`src/rtl/drive_pkg.sv`:
```
// rtl/drive_pkg.sv - drive command codes, sequencer states, duty constants and helpers
package drive_pkg;

  typedef enum logic [2:0] {
    DRV_STOP   = 3'b000,
    DRV_LEFT   = 3'b001,
    DRV_RIGHT  = 3'b010,
    DRV_SLOW   = 3'b011,
    DRV_MEDIUM = 3'b100,
    DRV_FAST   = 3'b101
  } drive_state_t;

  typedef enum logic [1:0] {
    SEQ_RUN   = 2'b00,
    SEQ_BRAKE = 2'b01,
    SEQ_DEAD  = 2'b10
  } seq_state_t;

  localparam logic [7:0] DUTY_TURN = 8'd96;
  localparam logic [7:0] DUTY_SLOW = 8'd64;
  localparam logic [7:0] DUTY_MED  = 8'd128;
  localparam logic [7:0] DUTY_FAST = 8'd192;

  typedef struct packed {
    logic       l_dir;
    logic [7:0] l_duty;
    logic       r_dir;
    logic [7:0] r_duty;
  } motor_tgt_t;

  // STOP and the unused codes keep the present directions so they never trigger a reversal
  function automatic motor_tgt_t decode_cmd(input logic [2:0] cmd, input logic cur_l_dir,
                                            input logic cur_r_dir);
    motor_tgt_t t;
    t = '{cur_l_dir, 8'd0, cur_r_dir, 8'd0};
    case (cmd)
      DRV_LEFT:   t = '{1'b0, DUTY_TURN, 1'b1, DUTY_TURN};
      DRV_RIGHT:  t = '{1'b1, DUTY_TURN, 1'b0, DUTY_TURN};
      DRV_SLOW:   t = '{1'b1, DUTY_SLOW, 1'b1, DUTY_SLOW};
      DRV_MEDIUM: t = '{1'b1, DUTY_MED, 1'b1, DUTY_MED};
      DRV_FAST:   t = '{1'b1, DUTY_FAST, 1'b1, DUTY_FAST};
      default:    t = '{cur_l_dir, 8'd0, cur_r_dir, 8'd0};
    endcase
    return t;
  endfunction

  function automatic logic [7:0] ramp_toward(input logic [7:0] cur, input logic [7:0] goal,
                                             input logic [7:0] step);
    logic [7:0] nxt;
    nxt = cur;
    if (goal > cur) begin
      nxt = (goal - cur > step) ? cur + step : goal;
    end else if (goal < cur) begin
      nxt = (cur - goal > step) ? cur - step : goal;
    end
    return nxt;
  endfunction

endpackage

```
`src/rtl/pwm_gen.sv`:
```
// rtl/pwm_gen.sv - prescaled 8-bit PWM counter with registered compare output
module pwm_gen #(
  parameter int PRESCALE = 4
) (
  input  logic       clk_50,
  input  logic       reset,
  input  logic [7:0] duty,
  input  logic       force_off,
  output logic       pwm
);

  logic [15:0] presc_cnt;
  logic [7:0]  cnt;

  always_ff @(posedge clk_50) begin
    if (reset) begin
      presc_cnt <= '0;
      cnt       <= '0;
      pwm       <= 1'b0;
    end else begin
      pwm <= !force_off && (cnt < duty);
      if (presc_cnt == 16'(PRESCALE - 1)) begin
        presc_cnt <= '0;
        cnt       <= cnt + 8'd1;
      end else begin
        presc_cnt <= presc_cnt + 16'd1;
      end
    end
  end

endmodule

```
`src/rtl/motor_drive_sequencer.sv`:
```
// rtl/motor_drive_sequencer.sv - ramped duty, brake/dead-time reversal sequencing for two H-bridges
module motor_drive_sequencer
  import drive_pkg::*;
#(
  parameter int PRESCALE  = 4,
  parameter int RAMP_TICK = 50000,
  parameter int RAMP_STEP = 8,
  parameter int DEADTIME  = 50000
) (
  input  logic       clk_50,
  input  logic       reset,
  input  logic [2:0] drive_state,
  output logic       left_pwm,
  output logic       right_pwm,
  output logic       left_dir,
  output logic       right_dir,
  output logic [7:0] left_duty,
  output logic [7:0] right_duty,
  output logic [1:0] seq_state,
  output logic       settled
);

  logic [2:0]  cmd_q;
  seq_state_t  state, state_nxt;
  logic [31:0] tick_cnt, dead_cnt, dead_nxt;
  logic        tick, l_mis, r_mis, mismatch, zero_tgt, latch_dirs;
  motor_tgt_t  tgt;
  logic [7:0]  l_goal, r_goal;

  assign tgt      = decode_cmd(cmd_q, left_dir, right_dir);
  assign l_mis    = (tgt.l_dir != left_dir) && (tgt.l_duty != 8'd0);
  assign r_mis    = (tgt.r_dir != right_dir) && (tgt.r_duty != 8'd0);
  assign mismatch = l_mis || r_mis;
  assign tick     = (tick_cnt == 32'(RAMP_TICK - 1));
  assign l_goal   = zero_tgt ? 8'd0 : tgt.l_duty;
  assign r_goal   = zero_tgt ? 8'd0 : tgt.r_duty;

  always_ff @(posedge clk_50) begin
    if (reset) begin
      state    <= SEQ_RUN;
      dead_cnt <= '0;
    end else begin
      state    <= state_nxt;
      dead_cnt <= dead_nxt;
    end
  end

  // A pending reversal already counts as braking so a ramp tick never pushes the wrong way
  always_comb begin
    state_nxt  = state;
    dead_nxt   = dead_cnt;
    zero_tgt   = 1'b0;
    latch_dirs = 1'b0;
    case (state)
      SEQ_RUN: begin
        if (mismatch) begin
          state_nxt = SEQ_BRAKE;
          zero_tgt  = 1'b1;
        end
      end
      SEQ_BRAKE: begin
        zero_tgt = 1'b1;
        if (!mismatch) begin
          state_nxt = SEQ_RUN;
        end else if (left_duty == 8'd0 && right_duty == 8'd0) begin
          state_nxt = SEQ_DEAD;
          dead_nxt  = 32'(DEADTIME - 1);
        end
      end
      SEQ_DEAD: begin
        zero_tgt = 1'b1;
        if (dead_cnt == 32'd0) begin
          state_nxt  = SEQ_RUN;
          latch_dirs = 1'b1;
        end else begin
          dead_nxt = dead_cnt - 32'd1;
        end
      end
      default: state_nxt = SEQ_RUN;
    endcase
  end

  always_ff @(posedge clk_50) begin
    if (reset) begin
      cmd_q      <= DRV_STOP;
      tick_cnt   <= '0;
      left_duty  <= '0;
      right_duty <= '0;
      left_dir   <= 1'b1;
      right_dir  <= 1'b1;
    end else begin
      cmd_q    <= drive_state;
      tick_cnt <= tick ? '0 : tick_cnt + 32'd1;
      if (tick) begin
        left_duty  <= ramp_toward(left_duty, l_goal, 8'(RAMP_STEP));
        right_duty <= ramp_toward(right_duty, r_goal, 8'(RAMP_STEP));
      end
      if (latch_dirs) begin
        left_dir  <= tgt.l_dir;
        right_dir <= tgt.r_dir;
      end
    end
  end

  assign seq_state = state;
  assign settled   = (state == SEQ_RUN) && (left_duty == tgt.l_duty) && (right_duty == tgt.r_duty)
                     && (left_dir == tgt.l_dir) && (right_dir == tgt.r_dir);

  pwm_gen #(.PRESCALE(PRESCALE)) u_pwm_left (
    .clk_50    (clk_50),
    .reset     (reset),
    .duty      (left_duty),
    .force_off (state == SEQ_DEAD),
    .pwm       (left_pwm)
  );

  pwm_gen #(.PRESCALE(PRESCALE)) u_pwm_right (
    .clk_50    (clk_50),
    .reset     (reset),
    .duty      (right_duty),
    .force_off (state == SEQ_DEAD),
    .pwm       (right_pwm)
  );

endmodule

```
`config.mk`:
```
export PLATFORM = asap7
export DESIGN_NAME = motor_drive_sequencer
export DESIGN_NICKNAME = d
export VERILOG_FILES = /design/src/rtl/drive_pkg.sv /design/src/rtl/pwm_gen.sv /design/src/rtl/motor_drive_sequencer.sv
export SDC_FILE = /design/constraint.sdc
export NUM_CORES = 1
export LEC_CHECK = 0
export BUFFER_PORTS_ARGS = -buffer_cell BUFx2_ASAP7_75t_R
export CORE_UTILIZATION = 55
export CORNER = TC
export CTS_CLUSTER_DIAMETER = 40
export DETAILED_ROUTE_END_ITERATION = 6
export GPL_TIMING_DRIVEN = 0
export PLACE_DENSITY_LB_ADDON = 0.1
export SLEW_MARGIN = 40
export SYNTH_ARGS = -nofsm -noshare
export SYNTH_HDL_FRONTEND = slang
export SYNTH_SLANG_ARGS = --single-unit
export TNS_END_PERCENT = 50
```
`constraint.sdc`:
```
# times in ps, capacitances in fF
create_clock -name clk_50 -period 1060 [get_ports clk_50]
set_clock_uncertainty 20 [all_clocks]
set_input_delay 159 -clock clk_50 [delete_from_list [all_inputs] [get_ports clk_50]]
set_output_delay 159 -clock clk_50 [all_outputs]
set_load 0.5 [all_outputs]
```
==> results.py, run 1 <==
metrics = {
    "synth": {
        "yosys-top-cells-area": "DFFHQNx1 39%, AND3x1 9.5%, NAND2x1 7.7%",
        "synth_comb_area_leader": "simple AND/OR/NAND/NOR gates",
        "synth_xor_area_frac": 0.0425,
        "yosysMostFrequentCell": "DFFHQNx1",
        "ys_ff_latch": 131,
        "synthAdderAreaFrac": 0.0120,
        "synth_cells": 767,
        "yosysWarnings": 1,
        "synth_simple_gate_area_frac": 0.347,
        "synth-main-ff-cell": "DFFHQNx1",
        "avgSynthCellArea_um2": 0.128,
        "synth.distinct_cells": 33,
        "yosys.area.top_type_share": 0.389,
        "syn_area_um2": 98.1,
        "ys_top_cells_by_count": "131 x DFFHQNx1, 107 x AND3x1, 86 x NAND2x1",
        "synth_compound_area_frac": 0.162,
        "ys_async_sr_fraction": 0,
        "yosys.area.top_type": "DFFHQNx1",
        "yosysSeqAreaShare": 0.389,
    },
    "critical_path": {
        "path_cells": "OR5x1 > OR5x1 > OR4x1 > OR5x1 > OR3x1 > OR4x1 > OR4x1 > XOR2x2 > AND2x2",
        "critPathCaptureType": "flip-flop",
        "crit_family": "simple AND/OR/NAND/NOR gates",
        "cpMaxStageDelayCell": "OR5x1",
        "max_stage_delay_ps": 69,
        "timing.critical_path.buf_inv": 0,
        "required_ps": 1111,
        "path_class": "flip-flop to flip-flop",
        "critPathLaunchType": "flip-flop",
        "crit_path_max_fanout": 6,
        "cp.arrival_ps": 616,
    },
    "placement": {
        "gp_congestion": 0.573,
        "place_inst": 891,
        "placed_area_um2": 103,
        "place.detailed.hpwl_um": 1260,
        "io_buffer_count": 21,
    },
    "die": {
        "dieArea_um2": 236,
        "core_um2": 176,
        "fp.dieH_um": 15.4,
        "start_util": 0.558,
        "die_w_um": 15.4,
        "rows": 49,
        "num_io_pins": 28,
    },
    "power": {
        "switching_power_uw": 97.7,
        "pwr-share-comb": 0.147,
        "p_int_uw": 287,
        "total_leakage_power_uw": 0.107,
        "power_frac_seq": 0.408,
        "switching_share": 0.254,
        "ir_drop_mv": 1.10,
        "clkPwrFrac": 0.445,
        "p_per_area_mw_per_mm2": 3540,
    },
    "cells_and_area": {
        "drive_above_1_share": 0.287,
        "final_area_um2": 109,
        "final_cells": 923,
        "nets": 817,
        "area_growth_syn_to_layout_pct": 10.8,
        "diodes": 0,
    },
    "clocking": {
        "cts_root_buf": "BUFx4",
        "cts.path.max_buffers": 2,
        "tritoncts": "done",
        "cts_resized": 0,
        "hold_buffers": 0,
        "clk_pin_slew_ps": 15,
        "cts_buffers": 17,
        "clk_latency_ps": 86,
        "cts_num_sinks": 131,
        "htreeDepth": 4,
        "cts_setup_buffers": 0,
    },
    "worst_hold_path": {
        "hp-class": "flip-flop to flip-flop",
    },
    "grt": {
        "grt-ovfl-total": 0,
        "grt_pass1_vias": 6320,
        "globalRouteTotalUtil": 0.0927,
        "grt_start_max_net_pins": 17,
        "grt_pass1_wl_um": 2860,
    },
    "drt": {
        "wl_per_cell_um": 1.88,
        "dr.pass1.iters": 4,
        "dr_total_vias": 6865,
        "drt_iter0_drc": 157,
        "wl_um": 1730,
        "drcViolationCount": 0,
        "antenna_left": 0,
        "vias_per_cell": 7.44,
    },
    "sta": {
        "timing.fmax_mhz": 1770,
        "relSlewSlack": 0.746,
        "maxSlewViolCount": 0,
        "whs_ps": 42.4,
        "setup_viol_count_final": 0,
        "timing.final.crit_period_ps": 565,
        "rsz0062_at_grt": "no",
        "tns_ps": 0,
        "hold_viol_final": 0,
        "period_share": 0.533,
        "max_slew.worst_pin.slew_ps": 81.3,
    },
    "run_status": {
        "status": "finished clean",
    },
    "run": {
        "maxCapViolCount": 0,
    },
}
[stage by stage]
| step | setup slack (ps) | power [uW] | util |
|---|---|---|---|
| 5_1_grt | 477 | 393 | 0.619 |
| 3_3_place_gp | 497 | 216 | 0.585 |
| 6_report | 495 | 384 | 0.619 |
| 3_5_place_dp | 493 | 217 | 0.585 |
| 4_1_cts | 493 | 386 | 0.619 |
| 2_1_floorplan | 524 | 211 | - |
[placed cells by master, fill, tap and decap left out, types with 2 or more instances in the layout]
master,Yosys,routed
AND2x2,32,32
AND3x1,107,107
AND4x1,22,22
AND5x1,8,8
AO21x1,45,45
AO221x1,4,4
AO22x1,2,2
AO32x1,4,4
AOI211x1,2,2
AOI21x1,14,14
AOI22x1,2,2
BUFx10,0,18
BUFx2,41,64
BUFx24,0,3
DFFHQNx1,131,131
INVx1,37,37
INVx3,0,4
INVx6,0,2
MAJx2,9,9
NAND2x1,86,86
NOR2x1,31,31
NOR3x1,3,3
OA211x2,18,18
OA21x2,29,29
OAI21x1,22,22
OR2x2,26,26
OR3x1,44,44
OR4x1,12,12
OR5x1,4,4
TIELOx1,1,6
XNOR2x2,12,12
XOR2x2,14,14
[kinds of logic (layout without fill, tap and decap cells)]
family / count (synthesis) / count (layout)
simple gates: 376 / 376
buf+inv: 78 / 131
xor+xnor: 26 / 26
compound gates: 146 / 146
flops: 131 / 131
other cells: 1 / 6
fa+ha+maj: 9 / 9
[state kept, by name, summed over array words and instances, names as in the netlist]
register,flops
seq_state,2
right_duty,5
dead_cnt,32
cmd_q,3
u_pwm_right.presc_cnt,16
u_pwm_right.cnt,8
u_pwm_right.pwm,1
u_pwm_left.pwm,1
u_pwm_left.cnt,8
tick_cnt,32
left_duty,5
u_pwm_left.presc_cnt,16
right_dir,1
left_dir,1
[metal layers]
metal	vias up	track usage	routed length, um	part of all wire
M7	-	0	0	0
M5	0	0.0234	33	0.019
M1	2777	-	-	-
M2	3777	0.212	716	0.41
M4	39	0.0218	108	0.062
M6	0	0	0	0
M3	272	0.193	875	0.50
[area by class of cell]
type | count | area [um^2]
Buffer | 41 | 2.99
Multi-Input combinational cell | 557 | 55.3
Fill cell | 878 | 67.0
Inverter | 37 | 1.62
Timing Repair Buffer | 21 | 1.53
Sequential cell | 131 | 38.2
Clock buffer | 25 | 5.35
Tap cell | 98 | 2.86
Clock inverter | 7 | 0.627
Tie cell | 6 | 0.262
[path summary, 6_finish.rpt]
kind                                   from                   endpoint  slack, ps  cells after the start
setup reg to reg     tick_cnt[0]$_SDFF_PP0_    tick_cnt[31]$_SDFF_PP0_        495                      9
setup / recovery     tick_cnt[0]$_SDFF_PP0_    tick_cnt[31]$_SDFF_PP0_        495                      9
hold reg to reg   dead_cnt[24]$_SDFFE_PP0P_  dead_cnt[24]$_SDFFE_PP0P_         42                      1
hold / removal    dead_cnt[24]$_SDFFE_PP0P_  dead_cnt[24]$_SDFFE_PP0P_         42                      1
[power groups by stage]
stage | Combinational [uW] | Clock (uW) | Sequential, uW
after CTS | 56.0 | 173 | 157
after detailed placement | 55.8 | 0 | 161
after floorplan | 49.8 | 0 | 161
after global routing | 58.7 | 177 | 157
after global placement | 55.1 | 0 | 161
final | 56.3 | 171 | 157
(Power assumes the default switching activity.)
==> run 2: changes to the inputs <==
==> constraint.sdc (replaced) <==
# times in ps, capacitances in fF
create_clock -name clk_50 -period 540 [get_ports clk_50]
set_clock_uncertainty 20 [all_clocks]
set_input_delay 81 -clock clk_50 [delete_from_list [all_inputs] [get_ports clk_50]]
set_output_delay 81 -clock clk_50 [all_outputs]
set_load 0.5 [all_outputs]
==> run 2 against run 1 <==
Effect of this change: combinational power rose by 99%; wire length grew 1.2%; setup slack got worse by 480 ps; cell count grew 1.1%; die area is the same; critical endpoint unchanged; largest cell class unchanged.
==> results.py, run 2 (synthesized netlist as in run 1, its figures left out) <==
metrics = {
    "sta": {
        "timing.fmax_mhz": 1900,
        "max_slew.worst_pin.slew_ps": 82.1,
        "setup_viol_count_final": 0,
        "hold_viol_final": 0,
        "relSlewSlack": 0.743,
        "rsz0062_at_grt": "no",
        "timing.final.crit_period_ps": 525,
        "period_share": 0.973,
        "maxSlewViolCount": 0,
        "tns_ps": 0,
    },
    "placement": {
        "place.detailed.hpwl_um": 1260,
        "place_inst": 891,
        "io_buffer_count": 21,
        "gp_congestion": 0.573,
    },
    "clocking": {
        "htreeDepth": 4,
        "cts.path.max_buffers": 2,
        "cts_buffers": 17,
        "cts_num_sinks": 131,
        "clk_latency_ps": 86,
        "clk_pin_slew_ps": 15,
        "cts_root_buf": "BUFx4",
        "tritoncts": "done",
    },
    "run": {
        "maxCapViolCount": 0,
    },
    "power": {
        "total_leakage_power_uw": 0.108,
        "p_per_area_mw_per_mm2": 6900,
        "ir_drop_mv": 2.16,
    },
    "critical_path": {
        "cp.arrival_ps": 577,
        "r2r_end": "tick_cnt[31]$_SDFF_PP0_",
        "critPathLaunchType": "flip-flop",
        "path_class": "flip-flop to flip-flop",
        "crit_path_max_fanout": 5,
        "max_stage_delay_ps": 63,
        "critPathCaptureType": "flip-flop",
        "r2r_start": "tick_cnt[9]$_SDFF_PP0_",
        "path_cells": "OR5x1 > OR5x1 > OR4x1 > OR5x1 > OR3x1 > OR4x1 > OR4x1 > XOR2x2 > AND2x2",
        "cpMaxStageDelayCell": "DFFHQNx1",
        "required_ps": 591,
        "r2r_slack_ps": 15,
        "ff2ff_path_depth": 9,
    },
    "grt": {
        "grt_start_max_net_pins": 17,
        "globalRouteTotalUtil": 0.0929,
        "grt-ovfl-total": 0,
        "grt_pass1_wl_um": 2860,
        "grt_pass1_vias": 6352,
    },
    "die": {
        "core_um2": 176,
        "rows": 49,
        "num_io_pins": 28,
        "fp.dieH_um": 15.4,
        "start_util": 0.558,
        "dieArea_um2": 236,
        "die_w_um": 15.4,
    },
    "cells_and_area": {
        "area_growth_syn_to_layout_pct": 11.8,
        "final_common_cell": "DFFHQNx1",
        "top_regs": "dead_cnt: 32 flops, tick_cnt: 32 flops",
        "diodes": 0,
        "layout_common_cells": "131 x DFFHQNx1, 107 x AND3x1, 86 x NAND2x1",
        "final_cells": 933,
        "drive_above_1_share": 0.297,
        "nets": 827,
    },
    "run_status": {
        "status": "finished clean",
    },
    "drt": {
        "antenna_left": 0,
        "drcViolationCount": 0,
        "dr_total_vias": 6904,
        "wl_per_cell_um": 1.88,
        "wl_um": 1750,
        "drt_iter0_drc": 130,
        "dr.pass1.iters": 4,
        "vias_per_cell": 7.40,
    },
    "worst_hold_path": {
        "min-delay-start": "drive_state[2]",
        "hp-class": "input port to flip-flop",
        "hold_depth": 3,
        "min_to": "cmd_q[2]$_SDFF_PP0_",
    },
}
## run 2: cell types whose count changed in the layout (fill, tap and decap cells not counted)
cell	delta
BUFx3	+8
AND5x2	+1
AND5x1	-1
BUFx2	+2
## run 2: critical path, delay by kind of cell, from the launching register on
family	cells	cell delay (ps)
xor+xnor	1	36
flops	1	63
simple gates	8	390
## run 2: worst max-delay path by stage
stage                              end                    from  slack (ps)  depth (start not counted)
2_1_floorplan  tick_cnt[31]$_SDFF_PP0_  tick_cnt[0]$_SDFF_PP0_           4                          9
5_1_grt        tick_cnt[31]$_SDFF_PP0_  tick_cnt[8]$_SDFF_PP0_           3                          9
6_report       tick_cnt[31]$_SDFF_PP0_  tick_cnt[9]$_SDFF_PP0_          15                          9
3_3_place_gp   tick_cnt[31]$_SDFF_PP0_  tick_cnt[0]$_SDFF_PP0_         -23                          9
3_5_place_dp   tick_cnt[31]$_SDFF_PP0_  tick_cnt[0]$_SDFF_PP0_         -27                          9
4_1_cts        tick_cnt[31]$_SDFF_PP0_  tick_cnt[0]$_SDFF_PP0_           2                          9
## run 2: area by class of cell
type,count,area (um^2)
plain buffers,41,3.00
clock buffers,25,5.35
clock inverters,7,0.627
fillers,882,66.0
inverters,37,1.62
multi-input cells,557,55.4
flip-flops and latches,131,38.2
well taps,98,2.86
tie cells,6,0.262
repair buffers,31,2.36
## run 2: layer usage
metal / up-vias / routed length [um] / track usage
M7: - / 0 / 0
M2: 3807 / 729 / 0.212
M5: 0 / 33 / 0.0236
M1: 2797 / - / -
M6: 0 / 0 / 0
M3: 260 / 893 / 0.193
M4: 40 / 97 / 0.0216
## run 2: where the power goes
group / internal, uW / total (uW) / switching [uW]
logic: 51.0 / 112 / 61.4
registers: 300 / 308 / 8.43
clock network: 213 / 336 / 123
total: 564 / 757 / 193
## run 2: what timing repair did
item,CTS,global route
setup endpoints to repair,2,10
hold buffers,3,0
setup buffers,2,5
resized for setup,0,2
pin swaps,3,2
hold endpoints to repair,3,0
cloned,0,0
## run 2: per-stage QoR
step	hold WS (ps)	utilization	instance area, um^2	power [uW]	worst slack [ps]
after floorplan	38.1	-	98.3	414	4.31
after global placement	40.7	0.585	103	425	-22.9
after detailed placement	42.0	0.585	103	426	-27.3
after CTS	11.8	0.621	109	757	1.52
after global routing	7.30	0.624	110	773	2.60
final	10.3	0.624	110	757	14.8
==> run 3: changes to the inputs <==
--- a/config.mk
+++ b/config.mk
@@ -6,7 +6,7 @@
 export NUM_CORES = 1
 export LEC_CHECK = 0
 export BUFFER_PORTS_ARGS = -buffer_cell BUFx2_ASAP7_75t_R
-export CORE_UTILIZATION = 55
+export CORE_UTILIZATION = 40
 export CORNER = TC
 export CTS_CLUSTER_DIAMETER = 40
 export DETAILED_ROUTE_END_ITERATION = 6
==> run 3 against run 2 <==
Effect of this change: design area is 0.15% lower; die area increased by 32%; sequential power about the same; first-iteration DRC count rose by 20%; combinational power about the same; setup slack better by 3.8 ps; sequential share of layout area grew 0.051 points; critical path type unchanged; highest routed layer unchanged.
==> results.py, run 3 (synthesized netlist as in run 1, its figures left out) <==
metrics = {
    "run_status": {
        "status": "finished clean",
    },
    "clocking": {
        "htreeDepth": 4,
        "cts_buffers": 17,
        "clk_pin_slew_ps": 16,
        "clk_latency_ps": 84,
        "cts_root_buf": "BUFx4",
        "cts.path.max_buffers": 2,
        "tritoncts": "done",
        "cts_num_sinks": 131,
    },
    "drt": {
        "wl_m3_um": 954,
        "m2_length_um": 805,
        "wl_um": 1880,
        "dr_total_vias": 6937,
        "wl_per_cell_um": 1.98,
        "wl_m4_um": 87,
        "dr.pass1.iters": 5,
        "drcViolationCount": 0,
        "drt_iter0_drc": 156,
        "vias_per_cell": 7.32,
        "antenna_left": 0,
    },
    "critical_path": {
        "path_cells": "OR5x1 > OR5x1 > OR4x1 > OR5x1 > OR3x2 > OR4x1 > OR4x1 > XOR2x2 > AND2x2",
        "crit_family": "simple AND/OR/NAND/NOR gates",
        "critPathCaptureType": "flip-flop",
        "required_ps": 590,
        "path_class": "flip-flop to flip-flop",
        "critPathLaunchType": "flip-flop",
        "cp.arrival_ps": 571,
        "r2r_end": "tick_cnt[31]$_SDFF_PP0_",
        "timing.critical_path.buf_inv": 0,
        "r2r_slack_ps": 19,
        "crit_end": "tick_cnt[31]$_SDFF_PP0_",
        "ff2ff_path_depth": 9,
        "cpMaxStageDelayCell": "OR5x1",
        "max_stage_delay_ps": 62,
        "cp.depth": 9,
        "crit_path_max_fanout": 5,
        "r2r_start": "tick_cnt[9]$_SDFF_PP0_",
        "startpoint": "tick_cnt[9]$_SDFF_PP0_",
    },
    "cells_and_area": {
        "final_area_um2": 110,
        "diodes": 0,
        "drive_above_1_share": 0.297,
        "final_common_cell": "DFFHQNx1",
        "nets": 827,
        "final_cells": 948,
        "top_regs": "dead_cnt: 32 flops, tick_cnt: 32 flops",
        "area_growth_syn_to_layout_pct": 11.7,
        "utilization": 0.456,
        "layout_common_cells": "131 x DFFHQNx1, 107 x AND3x1, 85 x NAND2x1",
    },
    "sta": {
        "rsz0062_at_grt": "no",
        "setup_viol_count_final": 0,
        "hold_viol_final": 0,
        "max_slew.worst_pin.slew_ps": 81.1,
        "timing.fmax_mhz": 1920,
        "setup_slack_ps": 18.6,
        "relSlewSlack": 0.746,
        "period_share": 0.966,
        "whs_ps": 11.8,
        "maxSlewViolCount": 0,
        "timing.final.crit_period_ps": 521,
    },
    "grt": {
        "grt_pass1_wl_um": 3080,
        "grt_pass1_vias": 6637,
        "grt-ovfl-total": 0,
        "grt_start_max_net_pins": 17,
        "globalRouteTotalUtil": 0.0754,
    },
    "die": {
        "die_w_um": 17.7,
        "start_util": 0.409,
        "rows": 57,
        "fp.dieH_um": 17.7,
        "core_um2": 240,
        "num_io_pins": 28,
        "dieArea_um2": 312,
    },
    "placement": {
        "place_inst": 907,
        "pre_cts_ws_ps": -26.0,
        "io_buffer_count": 21,
        "placed_area_um2": 103,
        "gp_congestion": 0.565,
        "place.detailed.hpwl_um": 1340,
    },
    "power": {
        "ir_drop_mv": 2.64,
        "p_per_area_mw_per_mm2": 6670,
        "total_leakage_power_uw": 0.108,
    },
    "run": {
        "maxCapViolCount": 0,
    },
    "worst_hold_path": {
        "hp-class": "input port to flip-flop",
    },
}
==> run 3: changes by cell type in the layout (fill, tap and decap cells not counted), sizes merged <==
cell	change
BUF	-3
INV	+2
==> run 3: cell type report <==
cell class                      count  area [um^2]
Tap cell                          114         3.32
Clock buffer                       22         4.68
Clock inverter                      9        0.773
Sequential cell                   131         38.2
Tie cell                            6        0.262
Buffer                             41         3.00
Multi-Input combinational cell    557         55.3
Timing Repair Buffer               31         2.36
Fill cell                        1206          131
Inverter                           37         1.62
==> run 3: what timing repair did <==
item	CTS	global route
cloned	0	0
endpoints found under the setup margin	2	14
setup buffers	4	3
gates resized for setup	0	3
endpoints found under the hold margin	3	0
pin swaps	3	3
hold buffers	3	0
==> run 3: power breakdown <==
group / internal (uW) / total [uW] / switching, uW
Clock: 188 / 310 / 122
Sequential: 300 / 308 / 8.16
Combinational: 50.1 / 113 / 62.4
Total: 538 / 731 / 193
==> run 3: stage by stage <==
| stage | total power [uW] | setup TNS [ps] |
|---|---|---|
| 6_report | 731 | 0 |
| 3_3_place_gp | 426 | -22.1 |
| 5_1_grt | 751 | 0 |
| 3_5_place_dp | 427 | -32.1 |
| 4_1_cts | 735 | 0 |
| 2_1_floorplan | 414 | 0 |
==> run 3: how the worst min path moves through the flow <==
| stage | cells past startpoint | endpoint | startpoint |
|---|---|---|---|
| finish | 3 | cmd_q[2]$_SDFF_PP0_ | drive_state[2] |
| global route | 3 | cmd_q[2]$_SDFF_PP0_ | drive_state[2] |
| CTS | 3 | cmd_q[2]$_SDFF_PP0_ | drive_state[2] |
| floorplan | 2 | dead_cnt[31]$_SDFFE_PP0P_ | dead_cnt[31]$_SDFFE_PP0P_ |
| detailed placement | 2 | dead_cnt[31]$_SDFFE_PP0P_ | dead_cnt[31]$_SDFFE_PP0P_ |
| global placement | 2 | dead_cnt[31]$_SDFFE_PP0P_ | dead_cnt[31]$_SDFFE_PP0P_ |
==> run 3: per-layer routing <==
metal	global-route usage	vias up	part of all wire
M1	-	2796	-
M2	0.175	3878	0.43
M3	0.157	233	0.51
M4	0.0195	30	0.046
M5	0.0138	0	0.015
M6	0	0	0
M7	0	-	0
==> run 3: worst reg2reg max path: stages, from the launching register on <==
cell and delay (ps):
DFFHQNx1 62, OR5x1 63, OR5x1 56, OR4x1 48, OR5x1 60, OR3x2 49
OR4x1 50, OR4x1 47, XOR2x2 36, AND2x2 19
